`src/rtl/mil_rt_rx_msg.sv`:
```
// MIL-STD-1553 RT receive-message assembler: validates command words, buffers data words
// and commits whole messages atomically. Optional broadcast support: MIL_RT_BCAST_EN.
module mil_rt_rx_msg #(
   parameter int DEPTH_LOG2 = 6,
   parameter int GAP_TO     = 1200
) (
   input  logic                clk,
   input  logic                rst,
   input  logic [4:0]          rt_addr,
   input  logic                rx_stb,
   input  logic [15:0]         rx_dat,
   input  logic                rx_cw,
   input  logic                rx_ok,
   output logic                msg_done,
   output logic                msg_err,
   output logic [2:0]          err_code,
   output logic [4:0]          cmd_sa,
   output logic [5:0]          cmd_wc,
   output logic                tx_req,
   output logic                mode_stb,
`ifdef MIL_RT_BCAST_EN
   output logic                bcast,
`endif
   input  logic                rd_en,
   output logic [15:0]         rd_dat,
   output logic                rd_empty,
   output logic [DEPTH_LOG2:0] rd_count,
   output logic                dbg_state
);
   localparam int PW    = DEPTH_LOG2 + 1;
   localparam int DEPTH = 1 << DEPTH_LOG2;
   localparam int GW    = $clog2(GAP_TO + 1);

   typedef enum logic {S_IDLE = 1'b0, S_RX_DW = 1'b1} state_t;

   state_t        r_state;
   logic [15:0]   r_mem [DEPTH];
   logic [PW-1:0] r_wr_ptr;
   logic [PW-1:0] r_rd_ptr;
   logic [PW-1:0] r_commit_ptr;
   logic [5:0]    r_cnt;
   logic [GW-1:0] r_gap;
   logic          r_msg_done;
   logic          r_msg_err;
   logic          r_tx_req;
   logic          r_mode_stb;
   logic [2:0]    r_err_code;
   logic [4:0]    r_cmd_sa;
   logic [5:0]    r_cmd_wc;

   logic          w_cmd, w_own, w_bc, w_match, w_mode_cmd, w_tx_cmd, w_start;
   logic          w_in_rx, w_dw, w_full, w_wr, w_commit, w_gap_exp, w_abort, w_pop;
   logic [2:0]    w_code;
   logic [4:0]    w_sa;
   logic [5:0]    w_wc;
   logic [PW-1:0] w_fill;
   logic [PW-1:0] w_rd_count;

   // Command word decode; a WC field of 0 means 32 words.
   assign w_cmd      = rx_stb & rx_cw;
   assign w_sa       = rx_dat[9:5];
   assign w_wc       = {rx_dat[4:0] == 5'd0, rx_dat[4:0]};
   assign w_own      = rx_dat[15:11] == rt_addr;
`ifdef MIL_RT_BCAST_EN
   assign w_bc       = rx_dat[15:11] == 5'd31;
`else
   assign w_bc       = 1'b0;
`endif
   assign w_match    = w_cmd & rx_ok & (w_own | w_bc);
   assign w_mode_cmd = w_match & ((w_sa == 5'd0) | (w_sa == 5'd31));
   assign w_tx_cmd   = w_match & ~w_mode_cmd & rx_dat[10];
   assign w_start    = w_match & ~w_mode_cmd & ~rx_dat[10];

   // Fullness counts uncommitted words, so it is measured from the write pointer.
   assign w_in_rx    = r_state == S_RX_DW;
   assign w_dw       = w_in_rx & rx_stb & ~rx_cw;
   assign w_fill     = r_wr_ptr - r_rd_ptr;
   assign w_full     = w_fill == PW'(DEPTH);
   assign w_wr       = w_dw & rx_ok & ~w_full;
   assign w_commit   = w_wr & ((r_cnt + 6'd1) == r_cmd_wc);
   assign w_gap_exp  = w_in_rx & ~rx_stb & (r_gap == GW'(GAP_TO - 1));
   assign w_abort    = (w_in_rx & w_cmd) | (w_dw & ~w_wr) | w_gap_exp;

   always_comb begin
      w_code = 3'd0;
      if (w_in_rx & w_cmd)
         w_code = 3'd2;
      else if (w_dw & ~rx_ok)
         w_code = 3'd1;
      else if (w_dw & w_full)
         w_code = 3'd4;
      else if (w_gap_exp)
         w_code = 3'd3;
   end

   assign w_rd_count = r_commit_ptr - r_rd_ptr;
   assign w_pop      = rd_en & (w_rd_count != '0);

   always_ff @(posedge clk or posedge rst) begin
      if (rst) begin
         r_state      <= S_IDLE;
         r_wr_ptr     <= '0;
         r_rd_ptr     <= '0;
         r_commit_ptr <= '0;
         r_cnt        <= '0;
         r_gap        <= '0;
         r_msg_done   <= 1'b0;
         r_msg_err    <= 1'b0;
         r_tx_req     <= 1'b0;
         r_mode_stb   <= 1'b0;
         r_err_code   <= 3'd0;
         r_cmd_sa     <= 5'd0;
         r_cmd_wc     <= 6'd0;
      end else begin
         r_msg_done <= w_commit;
         r_msg_err  <= w_abort;
         r_tx_req   <= w_tx_cmd & ~w_bc;
         r_mode_stb <= w_mode_cmd;
         if (w_pop)
            r_rd_ptr <= r_rd_ptr + 1'b1;
         if (w_abort) begin
            r_err_code <= w_code;
            r_wr_ptr   <= r_commit_ptr;
         end
         case (r_state)
            S_IDLE: ;
            S_RX_DW: begin
               if (w_wr) begin
                  r_wr_ptr <= r_wr_ptr + 1'b1;
                  r_cnt    <= r_cnt + 6'd1;
                  r_gap    <= '0;
                  if (w_commit) begin
                     r_commit_ptr <= r_wr_ptr + 1'b1;
                     r_state      <= S_IDLE;
                  end
               end else if (w_abort) begin
                  r_state <= S_IDLE;
               end else begin
                  r_gap <= r_gap + 1'b1;
               end
            end
            default: r_state <= S_IDLE;
         endcase
         // A fresh receive command wins over an abort raised by the same word.
         if (w_start) begin
            r_cmd_sa <= w_sa;
            r_cmd_wc <= w_wc;
            r_cnt    <= 6'd0;
            r_gap    <= '0;
            r_state  <= S_RX_DW;
         end
      end
   end

   always_ff @(posedge clk) begin
      if (w_wr)
         r_mem[r_wr_ptr[DEPTH_LOG2-1:0]] <= rx_dat;
   end

`ifdef MIL_RT_BCAST_EN
   logic r_msg_bc;
   logic r_bcast;

   always_ff @(posedge clk or posedge rst) begin
      if (rst) begin
         r_msg_bc <= 1'b0;
         r_bcast  <= 1'b0;
      end else begin
         if (w_start)
            r_msg_bc <= w_bc;
         if (w_commit)
            r_bcast <= r_msg_bc;
      end
   end

   assign bcast = r_bcast;
`endif

   assign msg_done  = r_msg_done;
   assign msg_err   = r_msg_err;
   assign err_code  = r_err_code;
   assign cmd_sa    = r_cmd_sa;
   assign cmd_wc    = r_cmd_wc;
   assign tx_req    = r_tx_req;
   assign mode_stb  = r_mode_stb;
   assign rd_dat    = r_mem[r_rd_ptr[DEPTH_LOG2-1:0]];
   assign rd_count  = w_rd_count;
   assign rd_empty  = w_rd_count == '0;
   assign dbg_state = r_state == S_RX_DW;
endmodule

```
`config.mk`:
```
export PLATFORM = asap7
export DESIGN_NAME = mil_rt_rx_msg
export DESIGN_NICKNAME = d
export VERILOG_FILES = /design/src/rtl/mil_rt_rx_msg.sv
export SDC_FILE = /design/constraint.sdc
export NUM_CORES = 1
export LEC_CHECK = 0
export ABC_AREA = 0
export BUFFER_PORTS_ARGS = -buffer_cell BUFx2_ASAP7_75t_R
export CAP_MARGIN = 30
export CORE_ASPECT_RATIO = 1.1
export CORE_MARGIN = 1
export CORE_UTILIZATION = 40
export CORNER = BC
export DETAILED_ROUTE_END_ITERATION = 8
export PLACE_DENSITY = 0.66
export SETUP_SLACK_MARGIN = 5.0
export SLEW_MARGIN = 25
export SYNTH_ARGS = -nofsm -noshare
export SYNTH_HDL_FRONTEND = slang
export SYNTH_SLANG_ARGS = --single-unit
```
`constraint.sdc`:
```
# times in ps, capacitances in fF
create_clock -name clk -period 500 [get_ports clk]
set_clock_uncertainty 20 [all_clocks]
set_input_delay 75 -clock clk [delete_from_list [all_inputs] [get_ports clk]]
set_output_delay 75 -clock clk [all_outputs]
set_load 5 [all_outputs]
```
======== Word level (Yosys, flattened, before mapping) ========
Memory sizes are Yosys's and may differ from the RTL's.
Cells that the tools add are included.
storage, ports and cells
  memories kept ........................... 1
  word-level logic and storage cells ...... 85
  input bits .............................. 27
  RAM bits ................................ 1024
  output and inout bits ................... 43
  flip-flop bits (word level) ............. 57
cells by class
  add/subtract/negate cells ............... 6
  reduce and logical (&&, ||, !) cells .... 9
  equal/unequal tests ..................... 6
  bitwise gates (word level) .............. 29
  multiplexer cells ....................... 21
memory list
  name   words  bits a word  rd ports  clocked after Yosys merged registers in  write ports  RTL line  source
  r_mem  64     16           1         0                                        1            37        logic [15:0] r_mem [DEPTH];
operator list
  cell                   count
  $mux 11                4
  $mux 7                 3
  $and 1x1->1            19
  $mux 6                 3
  $add 7x1->7 const B    2
  $sub 7x7->7            2
  $add 11x1->11 const B  1
  $eq 11x11->1 const B   1
  $logic_not 5->1        2
  $mux 3                 3
  $eq 7x7->1 const B     1
  $logic_not 7->1        1
  $mux 1                 7
  $not 1->1              7
  $reduce_bool 7->1      1
  $add 6x1->6 const B    1
  $eq 6x6->1             1
  $eq 5x5->1             1
  $eq 5x5->1 const B     1
  $reduce_and 2->1       2
  $reduce_bool 2->1      2
  $ne 3x3->1 const B     1
  $or 1x1->1             3
  $reduce_and 3->1       1
  $mux 2                 1

======== Depth between registers and ports, before layout ========
Gate-level depths: netlist (run 1).
  word-level depth ........................ 12
  gate-level depth with buffers ........... 18
  depth with buffers taken out ............ 15

======== Least setup slack after synthesis (run 1) ========
Ideal clock, no wire load.
  path kind ............................... reg2out
  start point ............................. register r_rd_ptr[0]
  end point ............................... output rd_empty
  data arrival time ....................... 422.5 ps
  slack ................................... -17.5 ps
  stages on the path, launching flop included .. 16
  required time ........................... 405.0 ps
  buffers on the path ..................... 3
  cell sequence ........................... DFFASRHQNx1 > INVx2 > BUFx2 > BUFx2 > BUFx2 > AND2x2 > FAx1 > INVx1 > MAJx2 > MAJx2 > FAx1 > INVx1 > FAx1 > OR4x1 > NOR3x1 > AND2x2
on the way
  word-level cells in the longest chain between the ends .. 2
ends and longest elaborated chain
  element                   RTL line  source
  start: declaration        39        logic [PW-1:0] r_rd_ptr;
  start signal: assignment  120       r_rd_ptr <= r_rd_ptr + 1'b1;
  $sub 7x7->7               96        assign w_rd_count = r_commit_ptr - r_rd_ptr;
  net rd_count[5]           27        output logic [DEPTH_LOG2:0] rd_count,
  $logic_not 7->1           188       assign rd_empty = w_rd_count == '0;
  end: declaration          26        output logic rd_empty,
The timed path passes the listed nets, and every way through them passes these cells.

======== Worst setup path after layout (run 1) ========
  start point ............................. register r_rd_ptr[0]
  end point ............................... output rd_dat[3]
on the way
  word-level cells in the longest chain between the ends .. 1
ends and longest elaborated chain
  element           RTL line  source
  $mem_v2 64x16     --
  end: declaration  25        output logic [15:0] rd_dat,
Every way passes these cells.

==> results.toml, run 1 <==
[power_and_ir_drop]
internal_power_mw = 6.96
p_leak_nw = 533
powerDensity_nw_per_um2 = 13800
p_switching_mw = 3.66
switching_share_pct = 34.5
seq_power_share_pct = 33.0
max-vdd-ir-drop_uv = 5630
comb_power_share_pct = 39.2
finalPower_mw = 10.6
clockPowerShare_pct = 27.8

[routing]
drtIter0Drc = 1115
vias = 50493
drc_errors = 0
first_pass_iters = 4
avgRoutedWirePerCell_um = 3.02
via_per_inst = 8.49
ant_nets = 0
drt-total-wl_um = 18000

[cts]
path_clk_slew_ps = 18
root_buffer = "BUFx16f"
cts_tree = "built"
h-tree-depth = 2
clk-insertion-delay-late_ps = 79
cts.sinks = 1081
cts_buffer_depth = 3
numCtsBuffers = 55

[critical_path]
rr_endpoint = "r_rd_ptr[4]"
worstSetupStartpointType = "flip-flop"
crit_type = "flip-flop to output port"
reg2reg_depth = 18
rr_startpoint = "r_rd_ptr[0]"
worstPathRequired_ps = 405
cp_max_fo = 86
setup.worst_path.end_class = "output port"
critical_path_arrival_ps = 426
r2r_slack_ps = 73

[logic_synthesis]
ys.flop_type = "DFFHQNx1"
avgSynthCellArea_um2 = 0.132
synth.distinct_cells = 45
syn-instance-count = 5682
ys_ff_latch = 1081
yosys-top-cells-area = "DFFHQNx1 40%, NAND2x1 19%, OA21x2 14%"
ys_warn_count = 1
yosysMostFrequentCell = "NAND2x1"
yosysTopAreaCell = "DFFHQNx1"
syn-cell-area_um2 = 747
synthTopCellsByCount = "1611 x NAND2x1, 1037 x OA21x2, 1024 x DFFHQNx1"
postSynth.asyncResetShare_pct = 5.27
yosysTopAreaCellShare_pct = 40.0
yosysSeqAreaShare_pct = 42.8

[min_path]
hold_class = "primary input to asynchronous set/reset pin"

[die]
num_rows = 167
die_w_um = 43.2
die_area_um2 = 2050
core_um2 = 1860
io_pins = 70
start_util_pct = 40.3
die_y_um = 47.3

[sta]
min_period_ps = 521
maxSlewHeadroom_pct = 19.5
holdWs_ps = 4.16
max_freq_ghz = 1.92
finalCritPeriodShare_pct = 104
hold_viol = 0
setup_viol = 11
tightest_slew_ps = 258
final.setup.tns_ps = -148
rsz0062_at_grt = "yes"
slew_violations = 0
fin_ws_ps = -21.4

[grt]
grt_pass1_wl_um = 25800
first_global_vias = 42278
grt_max_degree = 89
gr-usage-all-layers_pct = 10.1
grt.overflow.total = 0

[flow_run]
drv_cap = 0

[outcome]
outcome = "finished with violations"
violations = "setup timing"

[placed_design]
port_buffers = 69
place_congestion = 0.579
dp_hpwl_um = 11000

[finish]
post-route-util_pct = 41.5
diodes = 0
syn2layout_area_growth_pct = 2.92
n_fill_cell = 8502
layout.nets = 5520
drive_gt1_share_pct = 35.7
-- cell usage in the layout (no fill, tap or decap), types with 33 or more instances in the layout --
cell type,netlist,layout
AO21x1,106,104
AND2x2,62,57
BUFx2,330,78
OR4x1,68,68
NAND2x1,1611,1607
INVx1,382,383
OR3x2,40,40
OR5x1,57,57
BUFx24,0,54
BUFx3,102,96
OR3x1,62,62
DFFASRHQNx1,57,57
TIEHIx1,1,57
DFFHQNx1,1024,1024
OR2x2,33,33
OA211x2,352,352
AO33x2,79,79
OA21x2,1037,1037
-- layer usage --
metal	GRT usage (%)	wire, um	up-vias
M2	25.2	7180	28926
M1	-	-	18471
M3	20.6	8750	2893
M4	1.82	1760	193
M6	0	11	2
M7	0	12	-
M5	1.12	258	8
-- worst max-delay path by stage --
stage / slack (ps) / endpoint / cells after the start / from
6_report: -21 / rd_dat[3] / 9 / r_rd_ptr[0]
5_1_grt: -11 / rd_dat[15] / 10 / r_rd_ptr[0]
4_1_cts: 0.8 / rd_empty / 14 / r_rd_ptr[0]
3_5_place_dp: 59 / rd_empty / 14 / r_rd_ptr[0]
3_3_place_gp: 53 / rd_empty / 13 / r_rd_ptr[0]
2_1_floorplan: 6 / rd_empty / 15 / r_rd_ptr[0]
-- critical path: stages, from the launching register on --
cell,delay [ps]
DFFASRHQNx1,43
BUFx3,19
INVx6,7
BUFx3,15
BUFx12f,16
OA211x2,52
OR5x1,39
AO33x2,38
AO21x1,22
BUFx2,21
-- power by group through the flow --
stage	logic, mW	clock network, mW	registers, mW
after floorplan	3.26	0	3.59
after global placement	3.93	0	3.63
after detailed placement	3.93	0	3.63
after CTS	4.00	2.96	3.51
after global routing	4.27	3.05	3.51
final	4.16	2.95	3.51
-- repair_timing --
item | CTS | global route
gates cloned | 1 | 6
setup buffers | 13 | 8
gates resized for setup | 17 | 47
pin swaps | 6 | 23
setup endpoints to repair | 18 | 17
hold buffers | 2 | 0
endpoints found under the hold margin | 3 | 0
-- cell families after synthesis --
kind of cell	synth area share, %
and+or+nand+nor	23.9
xor gates and xnor gates	0.888
adders and majority gates	0.144
other	0.00585
AOI/OAI and AO/OA	23.6
DFF	42.8
buffers and inverters	8.58
-- stage by stage --
step / setup slack (ps) / cells / area [um^2]
global route: -11.4 / 5949 / 769
floorplan: 5.62 / 5738 / 750
global placement: 53.1 / 5816 / 732
CTS: 0.840 / 5932 / 765
detailed placement: 58.7 / 5817 / 732
finish: -21.4 / 5949 / 769
-- sequential cells by signal, summed over array words and instances (netlist names) --
signal / count
r_cnt: 6
tx_req: 1
msg_err: 1
dbg_state: 1
cmd_sa: 5
r_wr_ptr: 7
r_commit_ptr: 7
err_code: 3
r_mem: 1024
mode_stb: 1
r_rd_ptr: 7
msg_done: 1
cmd_wc: 6
r_gap: 11
-- layout make-up --
type	count	area (um^2)	share of cell area (%)
sequential	1081	320	41.6
timing repair inverter	1	0.0875	0.0114
timing repair buffer	218	22.9	2.98
clock inverter	8	0.671	0.0872
tap	418	12.2	1.58
inverter	388	17.1	2.23
tie	57	2.49	0.324
clock buffer	91	29.8	3.88
multi-input combinational	3687	364	47.3
Power figures use the tool's default switching activity.
==> inputs of run 2 (changes only) <==
--- a/config.mk
+++ b/config.mk
@@ -15,6 +15,7 @@
 export DETAILED_ROUTE_END_ITERATION = 8
 export PLACE_DENSITY = 0.66
 export SETUP_SLACK_MARGIN = 5.0
+export SKIP_CTS_REPAIR_TIMING = 1
 export SLEW_MARGIN = 25
 export SYNTH_ARGS = -nofsm -noshare
 export SYNTH_HDL_FRONTEND = slang
==> run 2 against run 1 <==
Net effect: the run still ends with setup timing unresolved; design area is essentially flat; hold slack lost 0.15 ps; non-clock buffer count grew 1.
==> results.toml, run 2 (synthesis gave the netlist of run 1 again) <==
[outcome]
outcome = "finished with violations"
violations = "setup timing"

[finish]
diodes = 0
n_fill_cell = 8503
regArea_um2 = 320
drive_gt1_share_pct = 35.6
final_common_cell = "NAND2x1"
syn2layout_area_growth_pct = 2.93
layout.nets = 5521
stdcell_count = 5950
multi_input_area_um2 = 363
largest_reg_flops = 1024
final_cell_mix = "1609 x NAND2x1, 1037 x OA21x2, 1024 x DFFHQNx1"

[flow_run]
drv_cap = 0

[placed_design]
port_buffers = 69
dp_cells = 5817
place_congestion = 0.579
dp_hpwl_um = 11000

[routing]
drt-total-wl_um = 18000
drtIter0Drc = 1131
wl_m4_um = 1770
first_pass_iters = 6
vias = 50603
avgRoutedWirePerCell_um = 3.03
m3_length_um = 8780
via_per_inst = 8.50
ant_nets = 0
drc_errors = 0
m2Wirelength_um = 7190

[die]
start_util_pct = 40.3
die_w_um = 43.2
num_rows = 167
die_area_um2 = 2050
core_um2 = 1860
die_y_um = 47.3
io_pins = 70

[sta]
tightest_slew_ps = 258
max_freq_ghz = 1.93
min_period_ps = 518
fin_ws_ps = -17.9
slew_violations = 0
hold_viol = 0
rsz0062_at_grt = "yes"
holdWs_ps = 4.01
finalCritPeriodShare_pct = 104
setup_viol = 10
maxSlewHeadroom_pct = 19.5

[cts]
cts_tree = "built"
root_buffer = "BUFx16f"
h-tree-depth = 2
path_clk_slew_ps = 18
clk-insertion-delay-late_ps = 79
numCtsBuffers = 55
cts_buffer_depth = 3
cts.sinks = 1081

[grt]
grt_max_degree = 89
grt_pass1_wl_um = 25800
use_m3_pct = 20.6
grt.overflow.total = 0
use_m2_pct = 25.2
top_usage_layer = "M2"
gr-usage-all-layers_pct = 10.0
gr-usage-m4_pct = 1.86
first_global_vias = 42206

[critical_path]
cp_max_fo = 85
worstSetupStartpointType = "flip-flop"
crit_type = "flip-flop to output port"
critical_path_arrival_ps = 423
setup.worst_path.end_class = "output port"
worstPathRequired_ps = 405

[power_and_ir_drop]
switching_share_pct = 34.5
clockPowerShare_pct = 27.8
p_switching_mw = 3.67
seq_power_share_pct = 33.0
internal_power_mw = 6.96
max-vdd-ir-drop_uv = 6150
comb_power_share_pct = 39.2
p_leak_nw = 533
powerDensity_nw_per_um2 = 13800

[min_path]
hold_class = "primary input to asynchronous set/reset pin"
## run 2: final timing paths
check	to	cells after the start	slack [ps]	startpoint
worst max-delay path	rd_dat[2]	9	-18	r_rd_ptr[0]
worst min-delay path	r_gap[3]	3	4	rst
worst max register to register	r_rd_ptr[4]	15	76	r_rd_ptr[0]
worst min register to register	r_mem[1][0]	1	16	r_mem[1][0]
max in group asynchronous	r_wr_ptr[2]	3	395	rst
min in group clk	cmd_sa[1]	2	13	rx_dat[6]
## run 2: cell type report
| type | instances | share of cell area, % |
|---|---|---|
| multi-input combinational | 3687 | 47.3 |
| sequential | 1081 | 41.6 |
| clock buffer | 91 | 3.88 |
| timing repair buffer | 219 | 3.01 |
| inverter | 388 | 2.23 |
| tap | 418 | 1.58 |
| tie | 57 | 0.324 |
| clock inverter | 8 | 0.0872 |
| timing repair inverter | 1 | 0.0114 |
## run 2: power by group through the flow
stage,combinational [mW],sequential (mW),clock [mW]
after floorplan,3.26,3.59,0
after global placement,3.93,3.63,0
after detailed placement,3.93,3.63,0
after CTS,3.94,3.52,2.96
after global routing,4.27,3.52,3.05
final,4.17,3.51,2.95
## run 2: metal layers
metal / share of wire (%) / vias up
M7: 0.033 / -
M1: - / 18473
M2: 40 / 28947
M6: 0.050 / 2
M3: 49 / 2974
M5: 1.5 / 4
M4: 9.8 / 203
## run 2: through the flow
stage / util [%] / setup TNS [ps] / instance area, um^2 / setup slack (ps) / total power, mW
3_5_place_dp: 39.5 / 0 / 732 / 58.7 / 7.56
4_1_cts: 41.1 / -213 / 763 / -29.9 / 10.4
3_3_place_gp: 39.5 / 0 / 732 / 53.1 / 7.56
2_1_floorplan: - / 0 / 750 / 5.62 / 6.85
5_1_grt: 41.5 / -119 / 769 / -20.0 / 10.8
6_report: 41.5 / -96.2 / 769 / -17.9 / 10.6
## run 2: critical path, cell delays in order (launching register included)
cell,delay [ps]
DFFASRHQNx1,60
INVx6,12
BUFx6f,18
BUFx10,26
NAND2x1,39
AO33x2,29
OR3x1,17
AND4x1,27
AO21x1,18
BUFx2,21
